===== config.mk =====
export PLATFORM = ihp-sg13g2
export DESIGN_NAME = fsm_rx_frame
export DESIGN_NICKNAME = d
export VERILOG_FILES = /design/src/rtl/rx_pkg.sv /design/src/rtl/tmr_reg.sv /design/src/rtl/fsm_rx_frame.sv
export SDC_FILE = /design/constraint.sdc
export NUM_CORES = 1
export LEC_CHECK = 0
export BUFFER_PORTS_ARGS = -buffer_cell sg13g2_buf_4
export CORE_MARGIN = 20
export CORE_UTILIZATION = 60
export DETAILED_ROUTE_END_ITERATION = 12
export PLACE_DENSITY = 0.91
export SKIP_LAST_GASP = 1
export SYNTH_ARGS = -nofsm -noshare
export SYNTH_HDL_FRONTEND = slang
export SYNTH_HIERARCHICAL = 1
export SYNTH_SLANG_ARGS = --single-unit

===== constraint.sdc =====
create_clock -name clk -period 3.95 [get_ports clk]
set_clock_uncertainty 0.2 [all_clocks]
set_input_delay 0.79 -clock clk [delete_from_list [all_inputs] [get_ports clk]]
set_output_delay 0.79 -clock clk [all_outputs]
set_load 0.02 [all_outputs]

===== src/rtl/rx_pkg.sv =====
// ----------------------------------------------------------------------------
// rx_pkg
//   Definitions shared by the UART receive frame sequencer and its
//   redundant register primitive:
//     - one-hot state encodings and the state enum built from them
//     - legal data-bit range (DATA_MIN..DATA_MAX) and a clamp helper
//     - vote3: single-bit majority voter used by tmr_reg
// ----------------------------------------------------------------------------
package rx_pkg;

    localparam logic [4:0] INTERVAL  = 5'b00001;
    localparam logic [4:0] STARTBIT  = 5'b00010;
    localparam logic [4:0] DATABITS  = 5'b00100;
    localparam logic [4:0] PARITYBIT = 5'b01000;
    localparam logic [4:0] STOPBIT   = 5'b10000;

    typedef enum logic [4:0] {
        ST_INTERVAL  = INTERVAL,
        ST_STARTBIT  = STARTBIT,
        ST_DATABITS  = DATABITS,
        ST_PARITYBIT = PARITYBIT,
        ST_STOPBIT   = STOPBIT
    } state_e;

    localparam int unsigned DATA_MIN = 5;
    localparam int unsigned DATA_MAX = 9;

    // Majority of three copies of one bit.
    function automatic logic vote3(input logic a, input logic b, input logic c);
        return (a & b) | (a & c) | (b & c);
    endfunction

    // Out-of-range data-bit requests are pulled onto the nearest legal value.
    function automatic logic [3:0] clamp_data_bits(input logic [3:0] n);
        if (n < 4'(DATA_MIN)) return 4'(DATA_MIN);
        if (n > 4'(DATA_MAX)) return 4'(DATA_MAX);
        return n;
    endfunction

endpackage


===== src/rtl/tmr_reg.sv =====
// ----------------------------------------------------------------------------
// tmr_reg
//   W-bit register with optional triple-modular redundancy. With TMR_EN=1
//   three copies capture the same next value and the output is their
//   bitwise majority, so a single upset copy is masked and then rewritten
//   by the next capture. With TMR_EN=0 it is a plain register.
// Ports
//   clk  in  1   system clock
//   rst  in  1   asynchronous reset, active-low (loads RST_VAL)
//   d_i  in  W   next value
//   q_o  out W   voted (or single) registered value
// ----------------------------------------------------------------------------
module tmr_reg
    import rx_pkg::*;
#(
    parameter int unsigned    W       = 1,
    parameter bit             TMR_EN  = 1'b1,
    parameter logic [W-1:0]   RST_VAL = '0
) (
    input  logic         clk,
    input  logic         rst,
    input  logic [W-1:0] d_i,
    output logic [W-1:0] q_o
);

    generate
        if (TMR_EN) begin : g_tmr
            logic [W-1:0] copy0_q;
            logic [W-1:0] copy1_q;
            logic [W-1:0] copy2_q;

            // NOTE: clocked state uses non-blocking assignments so every
            // copy samples the same pre-edge d_i regardless of block order.
            always_ff @(posedge clk or negedge rst) begin
                if (!rst) begin
                    copy0_q <= RST_VAL;
                    copy1_q <= RST_VAL;
                    copy2_q <= RST_VAL;
                end else begin
                    copy0_q <= d_i;
                    copy1_q <= d_i;
                    copy2_q <= d_i;
                end
            end

            always_comb begin
                for (int i = 0; i < int'(W); i++) begin
                    q_o[i] = vote3(copy0_q[i], copy1_q[i], copy2_q[i]);
                end
            end
        end else begin : g_single
            logic [W-1:0] reg_q;

            always_ff @(posedge clk or negedge rst) begin
                if (!rst) reg_q <= RST_VAL;
                else      reg_q <= d_i;
            end

            assign q_o = reg_q;
        end
    endgenerate

endmodule


===== src/rtl/fsm_rx_frame.sv =====
// ----------------------------------------------------------------------------
// fsm_rx_frame
//   UART receive frame sequencer: start bit, 5..9 data bits, optional
//   parity bit, 1 or 2 stop bits. Frame format is latched when the start
//   edge is accepted and held for the whole frame. Flags false start,
//   framing error and watchdog timeout; pulses ByteDone_o on the final
//   stop bit. State, bit counter, stop counter and watchdog live in
//   tmr_reg instances (optionally triplicated).
// Ports
//   clk, rst            clock, asynchronous active-low reset
//   p_Enable_i          core enable; low forces INTERVAL
//   Rx_Synch_i          start edge detected (pulse)
//   Bit_Synch_i         end of current bit (pulse)
//   RxBit_i             sampled value of the bit ending now
//   AcqSig_i            16x-baud tick feeding the watchdog
//   p_DataBits_i        data bits per frame (clamped to 5..9)
//   p_ParityEnable_i    parity bit present
//   p_StopBits_i        0: one stop bit, 1: two
//   State_o             one-hot state
//   BitCounter_o        index of current data bit
//   ByteDone_o, FrameErr_o, FalseStart_o, Timeout_o   1-cycle pulses
// ----------------------------------------------------------------------------
module fsm_rx_frame
    import rx_pkg::*;
#(
    parameter bit          TMR_EN    = 1'b1,
    parameter int unsigned WDT_TICKS = 48,
    parameter int unsigned CNT_W     = 4
) (
    input  logic             clk,
    input  logic             rst,
    input  logic             p_Enable_i,
    input  logic             Rx_Synch_i,
    input  logic             Bit_Synch_i,
    input  logic             RxBit_i,
    input  logic             AcqSig_i,
    input  logic [3:0]       p_DataBits_i,
    input  logic             p_ParityEnable_i,
    input  logic             p_StopBits_i,
    output logic [4:0]       State_o,
    output logic [CNT_W-1:0] BitCounter_o,
    output logic             ByteDone_o,
    output logic             FrameErr_o,
    output logic             FalseStart_o,
    output logic             Timeout_o
);

    localparam int unsigned      WDT_W    = $clog2(WDT_TICKS + 1);
    localparam logic [WDT_W-1:0] WDT_LAST = WDT_W'(WDT_TICKS - 1);

    logic [4:0]       state_q,   state_d;
    logic [CNT_W-1:0] bitcnt_q,  bitcnt_d;
    logic [0:0]       stopcnt_q, stopcnt_d;
    logic [WDT_W-1:0] wdt_q,     wdt_d;

    // Frame format captured at start-edge acceptance.
    logic [3:0] ndata_q;
    logic       par_q;
    logic       stop2_q;

    logic latch_cfg;
    logic done_d, ferr_d, fstart_d, tout_d;
    logic done_q, ferr_q, fstart_q, tout_q;

    logic [CNT_W-1:0] last_idx;
    assign last_idx = CNT_W'(ndata_q - 4'd1);

    tmr_reg #(.W(5), .TMR_EN(TMR_EN), .RST_VAL(INTERVAL)) u_state (
        .clk(clk), .rst(rst), .d_i(state_d), .q_o(state_q)
    );
    tmr_reg #(.W(CNT_W), .TMR_EN(TMR_EN), .RST_VAL('0)) u_bitcnt (
        .clk(clk), .rst(rst), .d_i(bitcnt_d), .q_o(bitcnt_q)
    );
    tmr_reg #(.W(1), .TMR_EN(TMR_EN), .RST_VAL(1'b0)) u_stopcnt (
        .clk(clk), .rst(rst), .d_i(stopcnt_d), .q_o(stopcnt_q)
    );
    tmr_reg #(.W(WDT_W), .TMR_EN(TMR_EN), .RST_VAL('0)) u_wdt (
        .clk(clk), .rst(rst), .d_i(wdt_d), .q_o(wdt_q)
    );

    always_comb begin
        // NOTE: every output of this block gets a default up front so no
        // path through the case below can leave one unassigned (no latch).
        state_d   = state_q;
        bitcnt_d  = bitcnt_q;
        stopcnt_d = stopcnt_q;
        wdt_d     = wdt_q;
        latch_cfg = 1'b0;
        done_d    = 1'b0;
        ferr_d    = 1'b0;
        fstart_d  = 1'b0;
        tout_d    = 1'b0;

        if (state_q == ST_INTERVAL || Bit_Synch_i) wdt_d = '0;
        else if (AcqSig_i)                          wdt_d = wdt_q + 1'b1;

        if (!p_Enable_i) begin
            state_d = ST_INTERVAL;
        end else if (state_q != ST_INTERVAL && !Bit_Synch_i && AcqSig_i
                     && wdt_q == WDT_LAST) begin
            // This tick would bring the watchdog to its limit; a bit edge
            // on the same cycle would have cleared it instead.
            state_d = ST_INTERVAL;
            tout_d  = 1'b1;
        end else begin
            case (state_q)
                ST_INTERVAL: begin
                    if (Rx_Synch_i) begin
                        state_d   = ST_STARTBIT;
                        latch_cfg = 1'b1;
                    end
                end
                ST_STARTBIT: begin
                    if (Bit_Synch_i) begin
                        if (RxBit_i) begin
                            state_d  = ST_INTERVAL;
                            fstart_d = 1'b1;
                        end else begin
                            state_d = ST_DATABITS;
                        end
                    end
                end
                ST_DATABITS: begin
                    if (Bit_Synch_i) begin
                        if (bitcnt_q == last_idx) state_d = par_q ? ST_PARITYBIT : ST_STOPBIT;
                        else                      bitcnt_d = bitcnt_q + 1'b1;
                    end
                end
                ST_PARITYBIT: begin
                    if (Bit_Synch_i) state_d = ST_STOPBIT;
                end
                ST_STOPBIT: begin
                    if (Bit_Synch_i) begin
                        ferr_d = ~RxBit_i;
                        if (stop2_q && stopcnt_q == 1'b0) begin
                            stopcnt_d = 1'b1;
                        end else begin
                            state_d = ST_INTERVAL;
                            done_d  = 1'b1;
                        end
                    end
                end
                // Corrupted (non-one-hot) voted state recovers to idle.
                default: state_d = ST_INTERVAL;
            endcase
        end

        if (state_d != ST_DATABITS) bitcnt_d  = '0;
        if (state_d != ST_STOPBIT)  stopcnt_d = '0;
        if (state_d == ST_INTERVAL) wdt_d     = '0;
    end

    always_ff @(posedge clk or negedge rst) begin
        if (!rst) begin
            ndata_q  <= 4'(DATA_MIN);
            par_q    <= 1'b0;
            stop2_q  <= 1'b0;
            done_q   <= 1'b0;
            ferr_q   <= 1'b0;
            fstart_q <= 1'b0;
            tout_q   <= 1'b0;
        end else begin
            if (latch_cfg) begin
                ndata_q <= clamp_data_bits(p_DataBits_i);
                par_q   <= p_ParityEnable_i;
                stop2_q <= p_StopBits_i;
            end
            done_q   <= done_d;
            ferr_q   <= ferr_d;
            fstart_q <= fstart_d;
            tout_q   <= tout_d;
        end
    end

    assign State_o      = state_q;
    assign BitCounter_o = bitcnt_q;
    assign ByteDone_o   = done_q;
    assign FrameErr_o   = ferr_q;
    assign FalseStart_o = fstart_q;
    assign Timeout_o    = tout_q;

endmodule

### Word-level counts from Yosys, hierarchy flattened

Index checks and enable logic that the tools add are counted.

| cells by class | value |
|---|---|
| add/subtract/negate cells | 3 |
| order comparisons | 2 |
| eq/ne operators | 14 |
| muxes and demuxes | 56 |
| bitwise logic cells | 2 |
| reduce and logical (&&, ||, !) cells | 16 |

Operators with widths:

| cell | number |
|---|---|
| two-way mux 5 bit | 10 |
| two-way mux 4 bit | 10 |
| two-way mux 1 bit | 31 |
| case mux 5 bit (5 select lines) | 1 |
| two-way mux 6 bit | 3 |
| nonzero test 2 bit | 7 |
| equality test 5 x 1 -> 1 bit, second input constant | 2 |
| AND reduction 5 bit | 2 |
| adder 6 x 1 -> 6 bit, second input constant | 1 |
| equality test 6 bit, second input constant | 1 |
| != test 2 x 1 -> 1 bit, second input constant | 3 |
| equality test 5 x 2 -> 1 bit, second input constant | 1 |
| equality test 5 x 3 -> 1 bit, second input constant | 1 |
| equality test 5 x 4 -> 1 bit, second input constant | 1 |
| equality test 5 bit, second input constant | 1 |
| != test 5 x 1 -> 1 bit, second input constant | 1 |
| != test 5 x 3 -> 1 bit, second input constant | 1 |
| != test 5 bit, second input constant | 1 |
| adder 4 x 1 -> 4 bit, second input constant | 1 |
| equality test 4 bit | 1 |
| greater-than comparator 4 bit, second input constant | 1 |
| logical AND 1 bit | 4 |
| < comparator 4 x 3 -> 1 bit, second input constant | 1 |
| subtractor 4 x 1 -> 4 bit, second input constant | 1 |
| other kinds (5) | 6 |

| word-level totals | value |
|---|---|
| bits in registers | 26 |
| input port bits | 13 |
| output and inout port bits | 13 |
| word-level logic and storage cells | 104 |

### Logic depth before layout (Yosys ltp)

Gate-level depths: netlist of run 1.

| logic depth | value |
|---|---|
| depth in word-level cells | 11 |
| gate-level depth with buffers | 7 |
| depth with buffers taken out | 7 |

### Cells and area by module

The synthesis of run 1 kept the hierarchy.

By module, submodules not included:

| module | instances | cells each | area each (um^2) |
|---|---|---|---|
| fsm_rx_frame | 1 | 133 | 1736.3 |
| tmr_reg at u_wdt | 1 | 6 | 293.9 |
| tmr_reg at u_state | 1 | 7 | 259.5 |
| tmr_reg at u_bitcnt | 1 | 4 | 196.0 |
| tmr_reg at u_stopcnt | 1 | 1 | 49.0 |

### Least setup slack after synthesis of run 1

Ideal clock, no wire load.

| timing path | value |
|---|---|
| path kind | input-to-reg |
| start | in Bit_Synch_i |
| end | reg u_bitcnt.g_tmr.copy2_q[3] |
| setup time | 124 ps |
| data arrival time | 1560 ps |
| required time | 3626 ps |
| setup slack | 2066 ps |
| stages on the path | 7 |
| buffers on the path | 1 |
| path through | buf_4 -> nand2_1 -> nor4_1 -> and4_1 -> o21ai_1 -> xor2_1 -> nor2_1 |

| on the way | value |
|---|---|
| elaborated cells on any way between the ends | 19 |
| those cells by class | eq/ne: 3; mux: 8; reduce/logical: 8 |

RTL lines:

| element | RTL line | source |
|---|---|---|
| start, declared | fsm_rx_frame.sv:34 | `input logic Bit_Synch_i,` |
| parallel branches: the longest is 4 deep, another holds two-way mux 5 bit | n/a |  |
| two-way mux 5 bit (*) | fsm_rx_frame.sv:99 | `end else if (state_q != ST_INTERVAL && !Bit_Synch_i && AcqSig_i` |
| two-way mux 5 bit (*) | fsm_rx_frame.sv:97 | `if (!p_Enable_i) begin` |
| != test 5 x 3 -> 1 bit (*) | fsm_rx_frame.sv:148 | `if (state_d != ST_DATABITS) bitcnt_d = '0;` |
| two-way mux 4 bit (*) | fsm_rx_frame.sv:148 |  |
| via bitcnt_d[3] | fsm_rx_frame.sv:52 | `logic [CNT_W-1:0] bitcnt_q, bitcnt_d;` |
| end signal, assigned | tmr_reg.sv:42 | `copy2_q <= d_i;` |
| end, declared | tmr_reg.sv:30 | `logic [W-1:0] copy2_q;` |

Mark *: on every way through the listed nets, which the timed path passes.
A chain may end at the register's enable or synchronous reset.

### Worst setup path in the final report of run 1

Same ends and word-level chain as after synthesis.

==> impl_metrics.toml, run 1 <==
[outcome]
status = "finished, final reports clean"

[setup_path]
critical_path_required_ns = 3.82
worstPathCellList = "buf_4, buf_1, nand2_1, nor4_1, and4_1, o21ai_1, xor2_1, nor2_1"
cp.arrival_ns = 1.84
cp-end-kind = "register"
crit_family = "simple AND/OR/NAND/NOR gates"
cp_num_buf_inv = 2
r2r_slack_ns = 2.33
reg2reg_depth = 6
cp_max_fo = 7
cpMaxStageDelayCell = "nor4_1"
path_class = "in2reg"
r2r-start = "u_state/g_tmr.copy2_q[4]"
r2r_end = "u_wdt/g_tmr.copy2_q[2]"
critPathMaxStageDelay_ns = 0.26
startpoint_type = "input pin"

[sta]
hold_slack_ns = 0.103
fin_tns_setup_ns = 0
drv_fanout = 0
rsz0062_at_grt = "false"
tightestPinTransition_ns = 0.491
finalCritPeriodShare_pct = 49.9
setup_viol = 0
fmax_ghz = 0.508
min_period_ns = 1.97
maxSlewViolCount = 0
hold_viol = 0
slew_headroom_pct = 80.4

[clocking]
cts_buffers = 5
cts.path.max_buffers = 2
clock_sinks = 26
clock_latency_ns = 0.20
h-tree-depth = 2
ctsResizeCount = 0
cts-root-buf = "buf_2"
clkTransAtPathRegs_ns = 0.07
ctsHoldBuffers = 0
cts_tree = "built"
cts_setup_buffers = 0

[grt]
grt_pass1_vias = 1162
grt_usage_pct = 5.88
antenna_found_initial = 0
grt_max_degree = 9
grt_overflow = 0
grt_first_pass_wirelength_um = 7120

[synthesis]
synth_seq_area_share_pct = 50.3
synth_top_area_share_pct = 50.3
synth-warning-count = 7
yosys.area.top_type = "dfrbpq_1"
syn_area_um2 = 2530
synth_top_cells_by_area = "dfrbpq_1 50%, nor2_1 4.9%, xor2_1 4.6%"
ys_seq_elements = 26
yosysUniqueCellTypes = 31
synthesis.nets = 164
syn_area_per_cell_um2 = 16.8
netlist_instances = 151

[placement]
placement.io_buffers = 25
place_area_um2 = 2920
dpl.hpwl_um = 3690
globalplace.congestion = 0.485
place_inst = 180

[min_path]
min_path_type = "reg2reg"
min_path_cells = 2
worstHoldStart = "u_stopcnt/g_tmr.copy2_q"
whs_endpoint = "u_stopcnt/g_tmr.copy2_q"

[layout]
final_cell_area_um2 = 2970
drive_gt1_share_pct = 20.3
final_nets = 200
diodes = 0
stdcell_count = 187
nFillCells = 168
area_delta_synth_final_pct = 17.3

[power]
ir_drop_mv = 1.77
p_leak_nw = 76.9
power_density_nw_per_um2 = 170

[floorplanning]
rows = 16
io-pin-count = 26
start_util_pct = 64.7
die_w_um = 105
die_h_um = 105
die_area_um2 = 11000
fp.coreArea_um2 = 3920
nWellTaps = 0

[routing]
vias_per_cell = 6.27
drc = 0
wire_per_inst_um = 24.0
drtPass1Iterations = 4
antenna_left = 0
wl_um = 4490
initialDrtViolationCount = 101
num_vias = 1173

[flow_run]
drv_cap = 0
==> worst max-delay path by stage <==
stage | start | to | slack, ns | cells past startpoint
2_1_floorplan | Bit_Synch_i | u_bitcnt/g_tmr.copy2_q[3] | 2.07 | 7
4_1_cts | Bit_Synch_i | u_bitcnt/g_tmr.copy2_q[3] | 2.03 | 8
5_1_grt | Bit_Synch_i | u_bitcnt/g_tmr.copy2_q[3] | 1.93 | 8
3_3_place_gp | Bit_Synch_i | u_bitcnt/g_tmr.copy2_q[3] | 1.88 | 8
6_report | Bit_Synch_i | u_bitcnt/g_tmr.copy2_q[3] | 1.98 | 8
3_5_place_dp | Bit_Synch_i | u_bitcnt/g_tmr.copy2_q[3] | 1.81 | 8
==> flip-flops by register name (all words and copies together) (netlist names) <==
signal                   count
par_q                        1
u_bitcnt/g_tmr.copy2_q       4
u_wdt/g_tmr.copy2_q          6
u_stopcnt/g_tmr.copy2_q      1
ByteDone_o                   1
u_state/g_tmr.copy2_q        5
FrameErr_o                   1
stop2_q                      1
ndata_q                      4
FalseStart_o                 1
Timeout_o                    1
==> per-stage QoR <==
| step | util (%) | total power [mW] | setup slack (ns) |
|---|---|---|---|
| floorplan | - | 0.413 | 2.07 |
| global placement | 74.4 | 0.431 | 1.88 |
| detailed placement | 74.4 | 0.433 | 1.81 |
| CTS | 75.9 | 0.507 | 2.03 |
| global route | 75.9 | 0.521 | 1.93 |
| finish | 75.9 | 0.506 | 1.98 |
==> power breakdown <==
part	switching [mW]	internal, mW
logic	0.0287	0.0236
registers	0.00651	0.368
clock network	0.0519	0.0270
total	0.0871	0.418
==> routing by layer <==
metal   global-route usage (%)  routed length, um  vias up
Metal1                       -                  -      607
Metal3                    8.27               1770       32
Metal5                       0                  0        -
Metal2                    16.1               2460      534
Metal4                   0.270                260        0
==> Yosys cell counts (all sizes together) <==
| cell type | n |
|---|---|
| nor2 | 19 |
| o21ai | 9 |
| xnor2 | 6 |
| nand3b | 4 |
| mux2 | 4 |
| xor2 | 8 |
| and3 | 2 |
| buf | 2 |
| nand4 | 3 |
| and2 | 1 |
| or2 | 2 |
| dfrbpq | 26 |
| nand2b | 7 |
| a22oi | 2 |
| a21o | 1 |
| a221oi | 1 |
| a21oi | 8 |
| nand3 | 4 |
| nor2b | 3 |
| or4 | 2 |
| inv | 13 |
| nor4 | 4 |
| nor3 | 8 |
| and4 | 3 |
| nand2 | 9 |
==> logic make-up (layout without fill, tap and decap cells) <==
| family | count (synthesis) | after routing | synth area share (%) |
|---|---|---|---|
| buffers and inverters | 15 | 51 | 3.94 |
| AND/OR/NAND/NOR | 71 | 71 | 26.8 |
| flip-flops | 26 | 26 | 50.3 |
| XOR/XNOR | 14 | 14 | 8.02 |
| AO/OA/AOI/OAI | 21 | 21 | 8.01 |
| multiplexers | 4 | 4 | 2.93 |
==> cell usage in the layout (no fill, tap or decap), types with 7 or more instances in the layout <==
master and count:
nand2_1 9, o21ai_1 9, nand2b_1 7, xor2_1 8, nor2_1 17, buf_4 25, inv_1 12, nor3_1 7
a21oi_1 8, dfrbpq_1 26
==> worst register-to-register path, delay by kind of cell, from the launching register on <==
family,cells,stage delay (ns)
DFF,1,0.21
and+or+nand+nor,4,0.84
buffers and inverters,1,0.13
AOI/OAI and AO/OA,1,0.12
==> final cells by class <==
class	count	area, um^2	area share [%]
Clock buffer	5	45.4	1.53
Clock inverter	2	10.9	0.366
Inverter	13	76.2	2.56
Multi-Input combinational cell	110	1160	39.0
Sequential cell	26	1270	42.8
Timing Repair Buffer	31	406	13.7
No activity file was read; power rests on OpenSTA's default activity.
==> run 2, diff against run 1 <==
--- a/config.mk
+++ b/config.mk
@@ -5,11 +5,12 @@
 export SDC_FILE = /design/constraint.sdc
 export NUM_CORES = 1
 export LEC_CHECK = 0
+export ABC_AREA = 1
 export BUFFER_PORTS_ARGS = -buffer_cell sg13g2_buf_4
 export CORE_MARGIN = 20
-export CORE_UTILIZATION = 60
+export CORE_UTILIZATION = 55
 export DETAILED_ROUTE_END_ITERATION = 12
-export PLACE_DENSITY = 0.91
+export PLACE_DENSITY = 0.86
 export SKIP_LAST_GASP = 1
 export SYNTH_ARGS = -nofsm -noshare
 export SYNTH_HDL_FRONTEND = slang
==> constraint.sdc (replaced) <==
create_clock -name clk -period 1.9 [get_ports clk]
set_clock_uncertainty 0.2 [all_clocks]
set_input_delay 0.38 -clock clk [delete_from_list [all_inputs] [get_ports clk]]
set_output_delay 0.38 -clock clk [all_outputs]
set_load 0.02 [all_outputs]
==> run 2 against run 1 <==
- power increased by 110%
- largest power group unchanged
- register-to-register slack got worse by 2.0 ns
- worst setup slack worse by 1.7 ns
==> impl_metrics.toml, run 2 <==
[layout]
stdcell_count = 189
drive_gt1_share_pct = 21.2
diodes = 0
layout_common_cells = "26 x dfrbpq_1, 26 x nand2_1, 25 x buf_4"
largest_reg_flops = 6
area_delta_synth_final_pct = 18.4
regMostFlops = "u_wdt/g_tmr.copy2_q"
reg.largest.list = "u_wdt/g_tmr.copy2_q x6, u_state/g_tmr.copy2_q x5"
final_nets = 202

[sta]
drv_fanout = 0
hold_viol = 0
fmax_ghz = 0.632
fin_tns_setup_ns = 0
slew_headroom_pct = 89.7
setup_viol = 0
finalCritPeriodShare_pct = 83.2
maxSlewViolCount = 0
rsz0062_at_grt = "false"
min_period_ns = 1.58
tightestPinTransition_ns = 0.258

[clocking]
cts-root-buf = "buf_2"
h-tree-depth = 2
cts_setup_buffers = 0
clkTransAtPathRegs_ns = 0.07
ctsHoldBuffers = 0
cts_buffers = 5
cts_tree = "built"
clock_sinks = 26
ctsResizeCount = 0
cts.path.max_buffers = 2
clock_latency_ns = 0.20

[placement]
globalplace.congestion = 0.512
place_inst = 182
dpl.hpwl_um = 3470
placement.io_buffers = 25

[synthesis]
synth_top_cells_by_area = "dfrbpq_1 53%, nand2_1 7.9%, inv_1 4.5%"
syn_area_um2 = 2400
syn_area_per_cell_um2 = 15.6
synthesis.nets = 167
yosysUniqueCellTypes = 24
synth_seq_area_share_pct = 53.1
ys_seq_elements = 26
synth_top_area_share_pct = 53.1
synthFlopType = "dfrbpq_1"
synth-warning-count = 7
yosys.area.top_type = "dfrbpq_1"
synth_common_cells = "26 x dfrbpq_1, 26 x nand2_1, 20 x inv_1"
netlist_instances = 154

[floorplanning]
rows = 16
nWellTaps = 0
fp.coreArea_um2 = 3980
start_util_pct = 60.3
die_h_um = 106
die_area_um2 = 11200
io-pin-count = 26
die_w_um = 106

[grt]
grt_usage_pct = 5.94
grt_max_degree = 9
antenna_found_initial = 0
grt_first_pass_wirelength_um = 7200
grt_overflow = 0
grt_pass1_vias = 1199

[flow_run]
drv_cap = 0

[power]
clkPwrFrac_pct = 15.5
ir_drop_mv = 2.44
pwr-share-seq_pct = 74.9
power_frac_comb_pct = 9.5
power_density_nw_per_um2 = 368
p_total_mw = 1.04
switchingPower_uw = 175
p_leak_nw = 85.6
swShare_pct = 16.7
p_int_uw = 869

[routing]
wire_per_inst_um = 22.3
num_vias = 1145
initialDrtViolationCount = 95
antenna_left = 0
drc = 0
vias_per_cell = 6.06
wl_um = 4220
drtPass1Iterations = 4

[setup_path]
cp.arrival_ns = 1.45
cp_max_fo = 6
critical_path_required_ns = 1.77
path_class = "reg2reg"
cp-end-kind = "register"
startpoint_type = "register"
worstPathCellList = "nor3_1, nand3_1, nand3_1, nor3_1, nor2b_1, nand3_1, nor3_1"
critPathMaxStageDelay_ns = 0.24
cpMaxStageDelayCell = "nand3_1"

[min_path]
min_path_type = "in2reg"

[outcome]
status = "finished, final reports clean"
run 2: cell types whose count changed after synthesis, moves of 5 or more:
| cell | previous run | this run |
|---|---|---|
| o21ai_1 | 9 | 4 |
| inv_1 | 10 | 20 |
| nand2b_1 | 7 | 2 |
| nand2_1 | 9 | 26 |
| xor2_1 | 8 | 2 |
| nand3_1 | 4 | 11 |
run 2: through the flow:
step / cell area (um^2) / util, % / hold slack (ns) / worst slack [ns]
detailed placement: 2780 / 70.0 / 0.107 / 0.218
global placement: 2780 / 70.0 / 0.102 / 0.318
finish: 2840 / 71.4 / 0.121 / 0.319
CTS: 2840 / 71.4 / 0.107 / 0.326
floorplan: 2400 / - / 0.0849 / 0.466
global route: 2840 / 71.4 / 0.0927 / 0.144
run 2: final timing paths:
path / from / to / slack (ns) / cells past startpoint
max: u_state/g_tmr.copy2_q[2] / u_wdt/g_tmr.copy2_q[2] / 0.32 / 7
max in group asynchronous: rst / stop2_q / 1.04 / 2
min: RxBit_i / FrameErr_o / 0.12 / 2
min reg2reg: u_wdt/g_tmr.copy2_q[3] / u_wdt/g_tmr.copy2_q[3] / 0.13 / 2
max reg2reg: u_state/g_tmr.copy2_q[2] / u_wdt/g_tmr.copy2_q[2] / 0.32 / 7
min in group asynchronous: rst / u_bitcnt/g_tmr.copy2_q[2] / 0.16 / 1
run 2: kinds of logic (layout without fill, tap and decap cells):
group | Yosys count | count (layout) | share of synthesized area, %
buf+inv | 24 | 59 | 6.05
compound gates | 15 | 15 | 5.75
xor+xnor | 6 | 6 | 3.63
simple gates | 80 | 80 | 29.2
flops | 26 | 26 | 53.1
mux | 3 | 3 | 2.27
run 2: final cells by class:
cell class,instances,area [um^2]
flip-flops and latches,26,1270
clock inverters,2,10.9
fillers,194,1140
clock buffers,5,45.4
inverters,24,145
multi-input cells,104,980
repair buffers,28,385
run 2: layer usage:
layer	track usage, %	wire (um)	share of wire [%]
Metal5	0	0	0
Metal4	0.398	255	6.0
Metal3	8.85	1770	42
Metal2	15.4	2200	52
run 2: critical path: cells and delay by family (launching register included):
kind / cells / cell delay [ns]
simple gates: 7 / 1.04
flops: 1 / 0.23
run 2: power by group through the flow:
stage               clock network, mW  logic (mW)  registers [mW]
finish                          0.162      0.0995           0.782
global route                    0.194       0.112           0.781
CTS                             0.169      0.0992           0.781
detailed placement                  0      0.0986           0.797
global placement                    0      0.0927           0.796
floorplan                           0      0.0583           0.794
==> run 3, diff against run 2 <==
--- a/config.mk
+++ b/config.mk
@@ -8,9 +8,9 @@
 export ABC_AREA = 1
 export BUFFER_PORTS_ARGS = -buffer_cell sg13g2_buf_4
 export CORE_MARGIN = 20
-export CORE_UTILIZATION = 55
+export CORE_UTILIZATION = 50
 export DETAILED_ROUTE_END_ITERATION = 12
-export PLACE_DENSITY = 0.86
+export PLACE_DENSITY = 0.82
 export SKIP_LAST_GASP = 1
 export SYNTH_ARGS = -nofsm -noshare
 export SYNTH_HDL_FRONTEND = slang
==> constraint.sdc (replaced) <==
create_clock -name clk -period 1.4 [get_ports clk]
set_clock_uncertainty 0.2 [all_clocks]
set_input_delay 0.28 -clock clk [delete_from_list [all_inputs] [get_ports clk]]
set_output_delay 0.28 -clock clk [all_outputs]
set_load 0.02 [all_outputs]
==> run 3 against run 2 <==
- non-clock buffer count up 37
- worst setup slack worse by 0.34 ns
- critical endpoint is now u_bitcnt/g_tmr.copy2_q[3]
- flip-flop and latch count unchanged
- the run now ends with setup timing unresolved
- critical path type unchanged
- via count up 9.3%
- first-iteration DRC count down 12%
- register-to-register slack worse by 0.34 ns
- highest routed layer unchanged
==> impl_metrics.toml, run 3 (synthesis gave the netlist of run 2 again) <==
[layout]
multi_input_area_um2 = 1070
regMostFlops = "u_wdt/g_tmr.copy2_q"
nFillCells = 203
regArea_um2 = 1280
final_nets = 239
drive_gt1_share_pct = 31.0
diodes = 0
largest_reg_flops = 6
final_cell_area_um2 = 3250
area_delta_synth_final_pct = 35.3
layout_common_cells = "33 x buf_1, 26 x buf_4, 21 x dfrbpq_1"
final_common_cell = "buf_1"
reg.largest.list = "u_wdt/g_tmr.copy2_q x6, u_state/g_tmr.copy2_q x5"
stdcell_count = 226
post-route-util_pct = 73.6

[routing]
num_vias = 1251
wl_um = 4600
initialDrtViolationCount = 84
drc = 0
antenna_left = 0
vias_per_cell = 5.54
wire_per_inst_um = 20.3
drtPass1Iterations = 4

[outcome]
violations = "setup timing"
status = "complete, but fails checks"

[sta]
maxSlewViolCount = 0
finalCritPeriodShare_pct = 102
min_period_ns = 1.42
rsz0062_at_grt = "true"
tightestPinTransition_ns = 0.223
fin_tns_setup_ns = -0.0216
fin_ws_ns = -0.0216
hold_viol = 0
drv_fanout = 0
hold_slack_ns = 0.0383
slew_headroom_pct = 91.1
fmax_ghz = 0.703
setup_viol = 1

[power]
p_int_mw = 1.20
p_leak_nw = 94.4
clkPwrFrac_pct = 15.4
ir_drop_mv = 3.90
pwr-share-seq_pct = 72.7
power_density_nw_per_um2 = 450
switchingPower_uw = 257
power_frac_comb_pct = 11.9
swShare_pct = 17.6

[floorplanning]
die_h_um = 109
fp.coreArea_um2 = 4410
nWellTaps = 0
die_w_um = 109
io-pin-count = 26
rows = 17
start_util_pct = 54.4
die_area_um2 = 11900

[flow_run]
drv_cap = 0

[setup_path]
r2r_slack_ns = -0.02
startpoint = "u_state/g_tmr.copy2_q[0]"
cp-end-kind = "register"
cp.arrival_ns = 1.32
startpoint_type = "register"
cpMaxStageDelayCell = "dfrbpq_1"
cp_num_buf_inv = 2
crit_family = "simple AND/OR/NAND/NOR gates"
cp_max_fo = 4
r2r-start = "u_state/g_tmr.copy2_q[0]"
worstPathCellList = "inv_2, inv_4, nand3b_1, nor3_2, nand3_1, nor3_2, nand3_1, nand2b_2, nor2b_2"
r2r_end = "u_bitcnt/g_tmr.copy2_q[3]"
worst-path-stages = 9
reg2reg_depth = 9
critical_path_required_ns = 1.30
path_class = "reg2reg"
critPathMaxStageDelay_ns = 0.19
critPathCapture = "u_bitcnt/g_tmr.copy2_q[3]"

[grt]
antenna_found_initial = 0
grt_max_degree = 9
grt_usage_pct = 5.23
grt_first_pass_wirelength_um = 6980
grt_overflow = 0
grt_pass1_vias = 1151

[placement]
globalplace.congestion = 0.535
placement.io_buffers = 25
place_inst = 201
dpl.hpwl_um = 3450
place_area_um2 = 2930

[min_path]
min_path_type = "in2reg"
min_path_cells = 3

[clocking]
clock_sinks = 26
clock_latency_ns = 0.21
cts_tree = "built"
cts-root-buf = "buf_2"
cts_buffers = 5
h-tree-depth = 2
cts.path.max_buffers = 2
clkTransAtPathRegs_ns = 0.08
[run 3: changes by cell type in the layout (fill, tap and decap cells not counted), moves of 4 or more]
cell	previous run	this run
buf_2	5	9
dfrbpq_2	0	5
nor3_1	9	3
dfrbpq_1	26	21
nor3_2	2	8
nand2_1	26	19
nand2_2	0	7
buf_1	3	33
[run 3: layout make-up]
type / count / share of cell area [%]
inverter: 24 / 4.58
clock inverter: 2 / 0.335
timing repair buffer: 65 / 21.4
clock buffer: 5 / 1.40
multi-input combinational: 104 / 32.8
sequential: 26 / 39.5
[run 3: power by group through the flow]
stage	combinational (mW)	sequential (mW)	clock [mW]
2_1_floorplan	0.0791	1.08	0
3_3_place_gp	0.132	1.08	0
3_5_place_dp	0.139	1.08	0
4_1_cts	0.142	1.06	0.229
5_1_grt	0.190	1.06	0.257
6_report	0.175	1.06	0.225
[run 3: worst reg2reg max path: cells and delay by family (launching register included)]
| family | cells | stage delay, ns |
|---|---|---|
| buffers and inverters | 2 | 0.07 |
| flip-flops | 1 | 0.19 |
| AND/OR/NAND/NOR | 7 | 0.86 |
[run 3: per-layer routing]
metal	vias to the layer above	wire length, um	GRT usage [%]
Metal5	-	0	0
Metal4	0	133	0
Metal3	37	1960	7.91
Metal2	553	2510	13.8
Metal1	661	-	-
[run 3: how the worst min path moves through the flow]
| stage | to | slack, ns | start |
|---|---|---|---|
| after CTS | FrameErr_o | 0.007 | RxBit_i |
| after floorplan | ndata_q[3] | 0.08 | ndata_q[3] |
| after detailed placement | u_wdt/g_tmr.copy2_q[1] | 0.10 | u_wdt/g_tmr.copy2_q[1] |
| after global placement | u_wdt/g_tmr.copy2_q[4] | 0.1 | u_wdt/g_tmr.copy2_q[4] |
| after global routing | ndata_q[2] | 0.03 | p_DataBits_i[3] |
| final | ndata_q[2] | 0.04 | p_DataBits_i[3] |
[run 3: what timing repair did]
action,CTS,global route
hold buffers,0,1
endpoints found under the setup margin,15,19
hold endpoints to repair,0,1
setup buffers,2,15
resized for setup,4,24
pin swaps,3,19
[run 3: stage by stage]
stage               total power [mW]  setup WS (ns)
floorplan                       1.16        0.00256
global placement                1.21         0.0167
detailed placement              1.22        -0.0612
CTS                             1.43        -0.0135
global route                    1.51        -0.0938
finish                          1.46        -0.0216
